**config.mk**
```make
export PLATFORM = asap7
export DESIGN_NAME = xb_msg_deframer
export DESIGN_NICKNAME = d
export VERILOG_FILES = /design/src/rtl/xb_msg_deframer_pkg.sv /design/src/rtl/xb_msg_deframer.sv
export SDC_FILE = /design/constraint.sdc
export NUM_CORES = 1
export LEC_CHECK = 0
export ABC_AREA = 0
export BUFFER_PORTS_ARGS = -buffer_cell BUFx2_ASAP7_75t_R
export CAP_MARGIN = 10
export CORE_ASPECT_RATIO = 0.8
export CORE_MARGIN = 2.5
export CORE_UTILIZATION = 40
export CORNER = BC
export DETAILED_ROUTE_END_ITERATION = 8
export GPL_ROUTABILITY_DRIVEN = 0
export GPL_TIMING_DRIVEN = 0
export PLACE_DENSITY_LB_ADDON = 0.15
export SLEW_MARGIN = 20
export SYNTH_ARGS = -nofsm -noshare
export SYNTH_HDL_FRONTEND = slang
export SYNTH_SLANG_ARGS = --single-unit
```
**constraint.sdc**
```tcl
# times in ps, capacitances in fF
create_clock -name CLK -period 433 [get_ports CLK]
set_input_delay 64.95 -clock CLK [delete_from_list [all_inputs] [get_ports CLK]]
set_output_delay 64.95 -clock CLK [all_outputs]
set_load 3 [all_outputs]
```
**src/rtl/xb_msg_deframer_pkg.sv**
```systemverilog
// Purpose: shared constants and helpers for the xillybus command deframer.
// Latency: n/a (package only).
// Backpressure: n/a (package only).
package xb_msg_deframer_pkg;

  // Deframer FSM encodings
  localparam logic [0:0] S_COLLECT = 1'b0;
  localparam logic [0:0] S_DELIVER = 1'b1;

  // Width of the channel field: ceil(log2(n_chan)), but never less than one bit
  function automatic int chan_bits(input int n_chan);
    int b;
    b = 0;
    for (int i = 0; i < 31; i++) begin
      if ((1 << i) < n_chan) b = i + 1;
    end
    return (b < 1) ? 1 : b;
  endfunction

endpackage

```
**src/rtl/xb_msg_deframer.sv**
```systemverilog
// Purpose: pop MSG_WORDS FWFT words, assemble one command, steer it one-hot by its channel field.
// Latency: msg_valid rises one cycle after the last word of a frame is popped.
// Backpressure: no pops while a command waits for msg_ready of its channel; stale partial frames time out.
module xb_msg_deframer
  import xb_msg_deframer_pkg::*;
#(
  parameter int XB_SIZE   = 32,
  parameter int MSG_WORDS = 3,
  parameter int N_CHAN    = 1,
  parameter int TIMEOUT   = 1024,
  parameter int CNT_W     = 16
) (
  input  logic                         CLK,
  input  logic                         RESET,
  input  logic                         pc_msg_valid,
  input  logic [XB_SIZE-1:0]           pc_msg,
  output logic                         pc_msg_ack,
  output logic [N_CHAN-1:0]            msg_valid,
  output logic [MSG_WORDS*XB_SIZE-1:0] msg,
  input  logic [N_CHAN-1:0]            msg_ready,
  output logic                         timeout_err,
  output logic                         chan_err,
  output logic [CNT_W-1:0]             msg_count
);

  localparam int CHAN_BITS = chan_bits(N_CHAN);
  localparam int IDX_W     = (MSG_WORDS > 1) ? $clog2(MSG_WORDS) : 1;
  localparam logic [IDX_W-1:0]   LAST_IDX = IDX_W'(MSG_WORDS - 1);
  localparam logic [CHAN_BITS:0] N_CHAN_L = (CHAN_BITS + 1)'(N_CHAN);

  logic [0:0]           state;
  logic [IDX_W-1:0]     idx;
  logic [CHAN_BITS-1:0] chan;
  logic                 chan_ok;
  logic                 frame_done;
  logic                 timeout_hit;

  // FWFT: popping is simply acknowledging the head word while collecting
  assign pc_msg_ack = pc_msg_valid && (state == S_COLLECT) && !RESET;
  assign frame_done = pc_msg_ack && (idx == LAST_IDX);

  // Channel comes from word 0; with single-word frames that is the word being popped right now
  always_comb begin
    chan = '0;
    if (N_CHAN > 1) begin
      chan = (idx == '0) ? pc_msg[XB_SIZE-1 -: CHAN_BITS] : msg[XB_SIZE-1 -: CHAN_BITS];
    end
  end

  assign chan_ok = ({1'b0, chan} < N_CHAN_L);

  // Inter-word idle timer, only present when a timeout is configured and frames span several words
  generate
    if (TIMEOUT > 0 && MSG_WORDS > 1) begin : g_timer
      localparam int TW = $clog2(TIMEOUT + 1);
      logic [TW-1:0] timer;

      assign timeout_hit = (state == S_COLLECT) && (idx != '0) && !pc_msg_ack &&
                           (timer == TW'(TIMEOUT - 1));

      // Count idle cycles inside a partial frame; any pop, empty frame or expiry restarts it
      always_ff @(posedge CLK) begin
        if (RESET || pc_msg_ack || (idx == '0) || (state != S_COLLECT) || timeout_hit) begin
          timer <= '0;
        end else begin
          timer <= timer + TW'(1);
        end
      end
    end else begin : g_no_timer
      assign timeout_hit = 1'b0;
    end
  endgenerate

  // Frame assembly, delivery handshake, error pulses and delivered-command counter
  always_ff @(posedge CLK) begin
    if (RESET) begin
      state       <= S_COLLECT;
      idx         <= '0;
      msg         <= '0;
      msg_valid   <= '0;
      timeout_err <= 1'b0;
      chan_err    <= 1'b0;
      msg_count   <= '0;
    end else begin
      timeout_err <= 1'b0;
      chan_err    <= 1'b0;
      case (state)
        S_COLLECT: begin
          if (pc_msg_ack) begin
            msg[int'(idx) * XB_SIZE +: XB_SIZE] <= pc_msg;
            if (frame_done) begin
              idx <= '0;
              if (chan_ok) begin
                state     <= S_DELIVER;
                msg_valid <= N_CHAN'(1) << chan;
              end else begin
                chan_err <= 1'b1;
              end
            end else begin
              idx <= idx + IDX_W'(1);
            end
          end else if (timeout_hit) begin
            idx         <= '0;
            timeout_err <= 1'b1;
          end
        end
        default: begin
          // Only the addressed channel's ready matters: msg_valid has a single bit set
          if (|(msg_valid & msg_ready)) begin
            msg_valid <= '0;
            msg_count <= msg_count + CNT_W'(1);
            state     <= S_COLLECT;
          end
        end
      endcase
    end
  end

endmodule

```
; After elaboration in Yosys (flattened, before gate mapping)
; Cells that the tools add are included.
; W data, S select, Z words.
[totals]
reg_bits = 128
input_bits = 36
output_inout_bits = 116
elab_cells = 53
[op_classes]
n_reduce_logical = 22
eq_ne = 3
n_addsub = 4
muxes = 13
n_shift = 2
bitwise_logic = 2
[ops]
columns = cell, n
row1 = $bwmux W96, 1
row2 = $shift A32 B33 Y96 const A, 1
row3 = $shiftx A32 B33 Y96, 1
row4 = $neg A7 Y33, 1
row5 = $add A16 B1 Y16 const B, 1
row6 = $add A11 B1 Y11 const B, 1
row7 = $eq A11 B10 Y1 const B, 1
row8 = $mux W1, 9
row9 = $reduce_bool A2 Y1, 4
row10 = $logic_and A1 B1 Y1, 6
row11 = $mux W2, 3
row12 = $reduce_and A2 Y1, 3
row13 = $logic_or A1 B1 Y1, 4
row14 = $reduce_and A3 Y1, 1
row15 = $reduce_or A3 Y1, 1
row16 = $add A2 B1 Y2 const B, 1
row17 = $eq A2 B2 Y1 const B, 1
row18 = $logic_not A1 Y1, 2
row19 = $logic_not A2 Y1, 1
row20 = $ne A2 B1 Y1 const B, 1
row21 = $and A1 B1 Y1, 1
row22 = $not A1 Y1, 1

; Depth between registers and ports, before layout
; Gate-level depths: netlist of run 1.
[logic_depth]
depth_word = 8
ltp_mapped = 6
mapped_depth_nobuf = 5

; Worst setup path before layout of run 1
; Ideal clock, no wire load.
[synth_timing]
path_kind = input to register
start = in pc_msg_valid
end = reg msg[33]
path_stages = 6
n_path_buf = 2
slack_ps = 238.7
t_required_ps = 417.8
setup_time_ps = 15.2
arrival_time_ps = 179.1
path_cell_list = INVx1 > OR5x1 > BUFx3 > BUFx3 > NAND2x1 > OA211x2
[synth_between]
elab_chain_cells = 3
[synth_rtl]
columns = item, line_no
row1 = start: declaration, xb_msg_deframer.sv:15  ; input logic pc_msg_valid,
row2 = $logic_and A1 B1 Y1 (2 in a row), xb_msg_deframer.sv:39  ; assign pc_msg_ack = pc_msg_valid && (state == S_COLLECT) && !RESET;
row3 = $reduce_and A2 Y1 (no line), -
row4 = end signal: indexed assignment, xb_msg_deframer.sv:90  ; msg[int'(idx) * XB_SIZE +: XB_SIZE] <= pc_msg;
row5 = end: declaration, xb_msg_deframer.sv:19  ; output logic [MSG_WORDS*XB_SIZE-1:0] msg,
; Every way passes these cells.
; A chain may end at the register's enable or synchronous reset.

; Worst setup path in the final report of run 1
[layout_timing]
start = reg state
end = out pc_msg_ack
[layout_between]
elab_chain_cells = 3
[layout_rtl]
columns = item, line_no
row1 = start: declaration, xb_msg_deframer.sv:31  ; logic [0:0] state;
row2 = start signal: assignment, xb_msg_deframer.sv:77  ; state <= S_COLLECT;
row3 = start signal: assignment, xb_msg_deframer.sv:94  ; state <= S_DELIVER;
row4 = start signal: assignment, xb_msg_deframer.sv:112  ; state <= S_COLLECT;
row5 = $not A1 Y1, -
row6 = $logic_and A1 B1 Y1 (2 in a row), xb_msg_deframer.sv:39
row7 = end: declaration, xb_msg_deframer.sv:17  ; output logic pc_msg_ack,
; Every way passes these cells.

==> impl_metrics.ini, run 1 <==
[clock_network]
cts_buffers = 17
clk_pin_slew_ps = 11
cts_tree = built
ctsRootBufferMaster = BUFx4
postCtsSetupRepairBufs = 0
clockBufferDepth = 2
htreeDepth = 4
numClockSinks = 128
cts-resized-gates = 0
cts.hold.buffers_added = 0
clock_latency_ps = 61

[outcome]
status = finished, final reports clean

[power]
p_total_mw = 1.083
clkPwrFrac_pct = 46.4
intPower_uw = 839.2
p_seq_share_pct = 44.2
combPwrFrac_pct = 9.3
power_density_nw_per_um2 = 11280
switching_power_uw = 243.8
ir_drop_mv = 4.062
swShare_pct = 22.51
p_leak_nw = 61.52

[synthesis]
synth_area_leaders = DFFHQNx1, OA211x2, NAND2x1, INVx1, BUFx2
syn_inst = 592
avgSynthCellArea_um2 = 0.1304
yosys_register_bits = 128
yosysSeqAreaShare_pct = 48.37
ys_warn_count = 1
synth-main-ff-cell = DFFHQNx1
async_flop_share_pct = 0
netlist_area_um2 = 77.17
yosysTopAreaCell = DFFHQNx1
yosysUniqueCellTypes = 32
synth_fp_nets = 628
synth_top_area_share_pct = 48.37

[global_routing]
grt_start_max_net_pins = 17
grt.overflow.total = 0
grt_use_total_pct = 6.897
grt_pass1_vias = 5452
grt_pass1_wl_um = 3087

[critical_path]
cp-start-kind = flip-flop
reg2reg_depth = 6
crit_type = reg -> out
crit_path_top_delay_cell = DFFHQNx1
cp_data_arrival_time_ps = 198
setup.worst_path.start = state$_SDFF_PP0_
endpoint = pc_msg_ack
worstPathMaxFanout = 8
required_ps = 368
r2r_slack_ps = 229
cpPeakStageDelay_ps = 59
crit_chain = INVx3 -> OR3x1 -> INVx1 -> BUFx2
end_kind = primary output
r2r-start = state$_SDFF_PP0_
r2r_end = msg[80]$_SDFFE_PP0P_

[layout]
area_growth_pct = 24.39
final_design_area_no_fill_um2 = 95.99
drive_gt1_share_pct = 44.10
num_antenna_cells = 0
stdcell_count = 861
postLayoutCoreUtil_pct = 51.16
final_net_count = 797

[sta]
worstMarginPinSlew_ps = 55.54
fin_ws_ps = 170.4
hold_viol_final = 0
rsz0062_at_grt = no
slew_headroom_pct = 82.64
fmax_mhz = 3808
fin_skew_ps = 3.051
fin_hold_ws_ps = 23.50
finalMaxSlewViolations = 0
setup_tns_ps = 0
setup_viol = 0
timing.final.crit_period_ps = 262.6
fin_crit_sh_pct = 60.64

[route]
drtAntennaViolNets = 0
drc_errors = 0
drtPass1Iterations = 4
drt_iter0_drc = 203
wl_per_cell_um = 2.394
vias = 5775
wl_um = 2061
avgViaCountPerCell = 6.707

[die]
rows = 45
die_area_um2 = 357.7
initial_utilization_pct = 41.13
io_pins = 152
die_w_um = 20.53
coreArea_um2 = 187.6
fp.dieH_um = 17.42

[placement]
port_buffers = 150
dp_hpwl_um = 1574
dp_cells = 832
dp_slack_ps = 211.8
place_area_um2 = 90.73

[min_path]
hold_path.class = in -> reg

[flow_run]
drv_cap = 0
==> per-layer routing <==
metal / track usage, % / up-vias / wire, um
M1: - / 2271 / -
M2: 15.28 / 3036 / 817
M3: 11.36 / 369 / 828
M4: 4.386 / 97 / 282
M5: 3.085 / 2 / 133
M6: 0 / 0 / 0
M7: 0 / - / 0
==> cell usage after synthesis (2+ instances only) <==
library cell / count
NAND2x1: 101
AND4x1: 2
BUFx3: 11
AND5x1: 4
OR4x1: 9
OA21x2: 3
XOR2x2: 4
OR5x1: 5
AND3x1: 16
AO21x1: 10
AND2x2: 6
OR3x1: 13
BUFx4f: 2
NOR2x1: 6
OR2x2: 4
OA211x2: 99
AO31x2: 3
INVx1: 124
OAI21x1: 5
DFFHQNx1: 128
AOI21x1: 3
BUFx2: 23
BUFx6f: 2
==> kinds of logic (layout without fill, tap and decap cells) <==
family / after synthesis / after routing / share of synthesized area [%]
and+or+nand+nor: 169 / 169 / 19.93
buffers and inverters: 163 / 342 / 11.22
DFF: 128 / 128 / 48.37
AOI/OAI and AO/OA: 126 / 126 / 19.38
xor gates and xnor gates: 5 / 5 / 1.039
other: 1 / 1 / 0.05668
==> worst min-delay path by stage <==
stage | from | endpoint | cells after the start
final | pc_msg_valid | timeout_err$_SDFF_PP0_ | 3
after global routing | pc_msg_valid | timeout_err$_SDFF_PP0_ | 3
after CTS | pc_msg_valid | timeout_err$_SDFF_PP0_ | 3
after detailed placement | msg_count[14]$_SDFFE_PP0P_ | msg_count[14]$_SDFFE_PP0P_ | 1
after global placement | msg_count[14]$_SDFFE_PP0P_ | msg_count[14]$_SDFFE_PP0P_ | 1
after floorplan | msg_count[14]$_SDFFE_PP0P_ | msg_count[14]$_SDFFE_PP0P_ | 1
==> power by group through the flow <==
| stage | Combinational [mW] | Clock (mW) | Sequential, mW |
|---|---|---|---|
| after CTS | 0.103 | 0.507 | 0.479 |
| after floorplan | 0.0664 | 0 | 0.491 |
| final | 0.101 | 0.503 | 0.479 |
| after detailed placement | 0.102 | 0 | 0.492 |
| after global routing | 0.107 | 0.522 | 0.480 |
| after global placement | 0.102 | 0 | 0.492 |
==> layout by cell type (no fill, tap or decap), drive strengths merged <==
master,n
INV,127
OR4,10
AND2,6
OA31,1
OA211,99
OA21,3
NOR2,6
NAND2,101
OAI21,5
BUF,215
AND4,2
OR5,5
NAND3,1
AO31,3
AO21,10
AND3,16
NOR3,1
XNOR2,1
AOI211,1
XOR2,4
OR2,4
AOI221,1
OR3,13
AOI21,3
AND5,4
DFFHQN,128
TIELO,1
==> registers in the layout, indices dropped and copies added (netlist names) <==
name	cells
state	1
msg	96
msg_count	16
msg_valid	1
g_timer.timer	11
idx	2
timeout_err	1
==> worst max-delay path, delay by kind of cell, from the launching register on <==
family / cells / cell delay [ps]
and+or+nand+nor: 1 / 28
DFF: 1 / 59
buffers and inverters: 3 / 48
==> layout make-up <==
class	instances	area (um2)
Tie cell	1	0.04374
Sequential cell	128	37.32
Timing Repair Buffer	150	10.94
Clock buffer	27	5.118
Inverter	125	5.497
Clock inverter	2	0.1458
Buffer	38	3.164
Multi-Input combinational cell	300	31.14
Tap cell	90	2.624
Fill cell	1027	91.65
(Power assumes the default switching activity.)
==> inputs of run 2 (changes only) <==
==> constraint.sdc (replaced) <==
# times in ps, capacitances in fF
create_clock -name CLK -period 270 [get_ports CLK]
set_input_delay 40.5 -clock CLK [delete_from_list [all_inputs] [get_ports CLK]]
set_output_delay 40.5 -clock CLK [all_outputs]
set_load 3 [all_outputs]
==> run 2 against run 1 <==
Net effect: clock-buffer cell count unchanged; final area increased by 1.4%; worst setup slack got worse by 140 ps.
==> impl_metrics.ini, run 2 (synthesis gave the netlist of run 1 again) <==
[clock_network]
clk_pin_slew_ps = 12
cts-resized-gates = 0
ctsRootBufferMaster = BUFx4
clock_latency_ps = 62
cts_buffers = 17
clockBufferDepth = 2
cts_tree = built
htreeDepth = 4
numClockSinks = 128

[sta]
rsz0062_at_grt = no
fin_crit_sh_pct = 88.19
worstMarginPinSlew_ps = 55.42
hold_viol_final = 0
timing.final.crit_period_ps = 238.1
finalMaxSlewViolations = 0
fmax_mhz = 4200
slew_headroom_pct = 82.68
fin_skew_ps = 3.518
setup_tns_ps = 0
setup_viol = 0

[critical_path]
worstPathMaxFanout = 8
cp_num_cells = 4
crit_chain = INVx3 -> OR3x1 -> INVx1 -> BUFx2
required_ps = 230
cp_num_buf_inv = 3
cpLargestDelayFamily = flip-flops
cp_data_arrival_time_ps = 198
end_kind = primary output
crit_type = reg -> out
crit_path_top_delay_cell = DFFHQNx1
cpPeakStageDelay_ps = 59
reg2reg_depth = 6
cp-start-kind = flip-flop

[power]
ir_drop_mv = 6.655
p_total_mw = 1.744
p_leak_nw = 62.34
power_density_nw_per_um2 = 17910

[die]
fp.dieH_um = 17.42
io_pins = 152
die_w_um = 20.53
coreArea_um2 = 187.6
die_area_um2 = 357.7
initial_utilization_pct = 41.13
rows = 45

[min_path]
min_delay_path_depth = 2
hold_path.class = in -> reg

[route]
avgViaCountPerCell = 6.685
wl_um = 2072
wl_per_cell_um = 2.355
drt_iter0_drc = 207
drtPass1Iterations = 4
vias = 5883
drtAntennaViolNets = 0
drc_errors = 0

[layout]
stdcell_count = 880
num_antenna_cells = 0
largest_reg_flops = 96
reg_top3 = msg: 96 flops, msg_count: 16 flops, g_timer.timer: 11 flops
area_growth_pct = 26.19
final_net_count = 816
top_register = msg
drive_gt1_share_pct = 45.44
layout_commonest_cell = BUFx2
mostFrequentLayoutCells = BUFx2, DFFHQNx1, INVx1

[placement]
dp_cells = 832
dp_hpwl_um = 1574
port_buffers = 150

[global_routing]
grt_start_max_net_pins = 17
grt_pass1_wl_um = 3089
grt_use_total_pct = 6.899
grt_pass1_vias = 5456
grt.overflow.total = 0

[flow_run]
drv_cap = 0

[outcome]
status = finished, final reports clean
## run 2: repair_timing
| item | 4_1_cts | 5_1_grt |
|---|---|---|
| setup buffers | 0 | 0 |
| hold buffers | 1 | 18 |
| endpoints found under the hold margin | 1 | 40 |
## run 2: area by class of cell
| class | count | area, um2 |
|---|---|---|
| Fill cell | 1025 | 90.26 |
| Sequential cell | 128 | 37.32 |
| Multi-Input combinational cell | 300 | 31.14 |
| Timing Repair Buffer | 169 | 12.32 |
| Inverter | 125 | 5.497 |
| Clock buffer | 27 | 5.118 |
| Buffer | 38 | 3.164 |
| Tap cell | 90 | 2.624 |
| Clock inverter | 2 | 0.1458 |
| Tie cell | 1 | 0.04374 |
## run 2: routing by layer
layer  routed length [um]  global-route usage, %  vias to the layer above
M1                      -                      -                     2309
M2                    826                  15.29                     3093
M3                    856                  11.40                      384
M4                    278                  4.386                       95
M5                    110                  3.029                        2
M6                      0                      0                        0
M7                      0                      0                        -
## run 2: metrics by stage
stage          util [%]  area [um2]  setup WS [ps]  hold slack (ps)
4_1_cts           51.20       96.07          31.46           0.2853
2_1_floorplan         -       77.17          85.60            37.54
5_1_grt           51.90       97.38          24.43          0.04005
3_3_place_gp      48.35       90.73          68.05            39.07
3_5_place_dp      48.35       90.73          67.02            40.61
6_report          51.90       97.38          31.90            1.052
## run 2: report_power, final
| group | total, mW | switching [mW] | internal (mW) |
|---|---|---|---|
| clock | 0.807 | 0.286 | 0.521 |
| sequential | 0.768 | 0.0174 | 0.751 |
| combinational | 0.169 | 0.0897 | 0.0790 |
## run 2: path summary, 6_finish.rpt
kind,start,end,slack [ps]
setup / recovery,state$_SDFF_PP0_,pc_msg_ack,32
hold / removal,pc_msg[25],msg[89]$_SDFFE_PP0P_,1
setup reg to reg,state$_SDFF_PP0_,msg[80]$_SDFFE_PP0P_,67
hold reg to reg,msg_count[14]$_SDFFE_PP0P_,msg_count[14]$_SDFFE_PP0P_,40
==> inputs of run 3 (changes only) <==
--- a/config.mk
+++ b/config.mk
@@ -8,7 +8,6 @@
 export ABC_AREA = 0
 export BUFFER_PORTS_ARGS = -buffer_cell BUFx2_ASAP7_75t_R
 export CAP_MARGIN = 10
-export CORE_ASPECT_RATIO = 0.8
 export CORE_MARGIN = 2.5
 export CORE_UTILIZATION = 40
 export CORNER = BC
==> run 3 against run 2 <==
Net effect: register-to-register slack improved by 5 ps; routed wire length decreased by 0.68%; fmax increased by 2.4%; critical path depth unchanged; via count decreased by 0.68%; clock skew decreased by 0.31 ps; critical path type unchanged; largest power group unchanged.
==> impl_metrics.ini, run 3 (synthesis gave the netlist of run 1 again) <==
[outcome]
status = finished, final reports clean

[layout]
largest_reg_flops = 96
final_net_count = 828
final_design_area_no_fill_um2 = 98.74
fillers = 982
mostFrequentLayoutCells = BUFx2, DFFHQNx1, INVx1
drive_gt1_share_pct = 46.39
seq_area_um2 = 37.32
reg_top3 = msg: 96 flops, msg_count: 16 flops, g_timer.timer: 11 flops
top_register = msg
num_antenna_cells = 0
area_growth_pct = 27.94
layout_commonest_cell = BUFx2
multi_input_area_um2 = 31.14

[min_path]
hold_path.class = in -> reg
hold_end = msg[23]$_SDFFE_PP0P_
min_from = pc_msg[23]
min_delay_path_depth = 2

[global_routing]
grt.overflow.total = 0
grt_start_max_net_pins = 17
grt_pass1_vias = 5558
m2_usage_pct = 14.35
grt_pass1_wl_um = 3087
grt_util_m3_pct = 12.41
busiest_layer = M2
grt_use_total_pct = 6.846
grt_use_m4_pct = 4.504

[clock_network]
ctsRootBufferMaster = BUFx4
numClockSinks = 128
clockBufferDepth = 2
clock_latency_ps = 61
htreeDepth = 4
clk_pin_slew_ps = 11
cts_tree = built
cts-resized-gates = 0
cts_buffers = 17

[critical_path]
worstPathMaxFanout = 8
r2r_end = msg[85]$_SDFFE_PP0P_
r2r_slack_ps = 72
cp-start-kind = flip-flop
reg2reg_depth = 6
crit_type = reg -> out
end_kind = primary output
required_ps = 230
r2r-start = state$_SDFF_PP0_
cp_data_arrival_time_ps = 192

[placement]
place_area_um2 = 91.02
dp_hpwl_um = 1571
port_buffers = 150

[die]
initial_utilization_pct = 41.35
rows = 50
die_area_um2 = 356.8
io_pins = 152
coreArea_um2 = 186.6
die_w_um = 18.89
fp.dieH_um = 18.89

[flow_run]
drv_cap = 0

[sta]
fin_crit_sh_pct = 86.14
rsz0062_at_grt = no
fin_skew_ps = 3.211
worstMarginPinSlew_ps = 51.06
hold_viol_final = 0
finalMaxSlewViolations = 0
fin_hold_ws_ps = 3.980
timing.final.crit_period_ps = 232.6
slew_headroom_pct = 84.04
fmax_mhz = 4300
setup_viol = 0
setup_tns_ps = 0

[route]
wl_per_cell_um = 2.277
vias = 5843
wl_um = 2058
drtAntennaViolNets = 0
drc_errors = 0
drt_iter0_drc = 152
drtPass1Iterations = 4
avgViaCountPerCell = 6.463

[power]
p_total_mw = 1.763
p_leak_nw = 62.99
power_density_nw_per_um2 = 17850
ir_drop_mv = 4.048
run 3: layer usage:
layer | up-vias | wire length (um)
M4 | 87 | 252
M2 | 3101 | 809
M3 | 320 | 908
M1 | 2335 | -
M7 | - | 0
M6 | 0 | 0
M5 | 0 | 88
run 3: power by group:
group | total (mW) | switching [mW] | internal, mW
clock | 0.822 | 0.285 | 0.537
combinational | 0.172 | 0.0904 | 0.0819
sequential | 0.768 | 0.0173 | 0.751
total | 1.76 | 0.393 | 1.37
run 3: worst max-delay path by stage:
| stage | slack (ps) | endpoint | start |
|---|---|---|---|
| 3_3_place_gp | 70 | msg[19]$_SDFFE_PP0P_ | state$_SDFF_PP0_ |
| 5_1_grt | 29 | pc_msg_ack | state$_SDFF_PP0_ |
| 4_1_cts | 35 | pc_msg_ack | state$_SDFF_PP0_ |
| 3_5_place_dp | 70 | msg[40]$_SDFFE_PP0P_ | state$_SDFF_PP0_ |
| 2_1_floorplan | 86 | msg[33]$_SDFFE_PP0P_ | state$_SDFF_PP0_ |
| 6_report | 37 | pc_msg_ack | state$_SDFF_PP0_ |
run 3: layout make-up:
cell class              count  share of cell area (%)
repair buffers            181                   13.36
plain buffers              38                   3.204
flip-flops and latches    128                   37.80
tie cells                   1                 0.04430
multi-input cells         300                   31.54
clock buffers              30                   5.449
well taps                 100                   2.953
clock inverters             1                 0.07383
inverters                 125                   5.567
run 3: per-stage QoR:
stage / setup WS, ps / cells / utilization (%)
floorplan: 85.60 / 592 / -
global placement: 69.89 / 842 / 48.77
detailed placement: 70.19 / 842 / 48.77
CTS: 34.59 / 878 / 51.89
global route: 29.36 / 904 / 52.91
finish: 37.42 / 904 / 52.91
run 3: what timing repair did:
item | CTS | global route
hold endpoints to repair | 10 | 62
hold buffers | 5 | 26
setup buffers | 0 | 0
run 3: worst max-delay path, cell delays in order (launching register included):
cell and delay [ps]:
DFFHQNx1 57, INVx3 17, OR3x1 27, INVx1 11, BUFx2 18
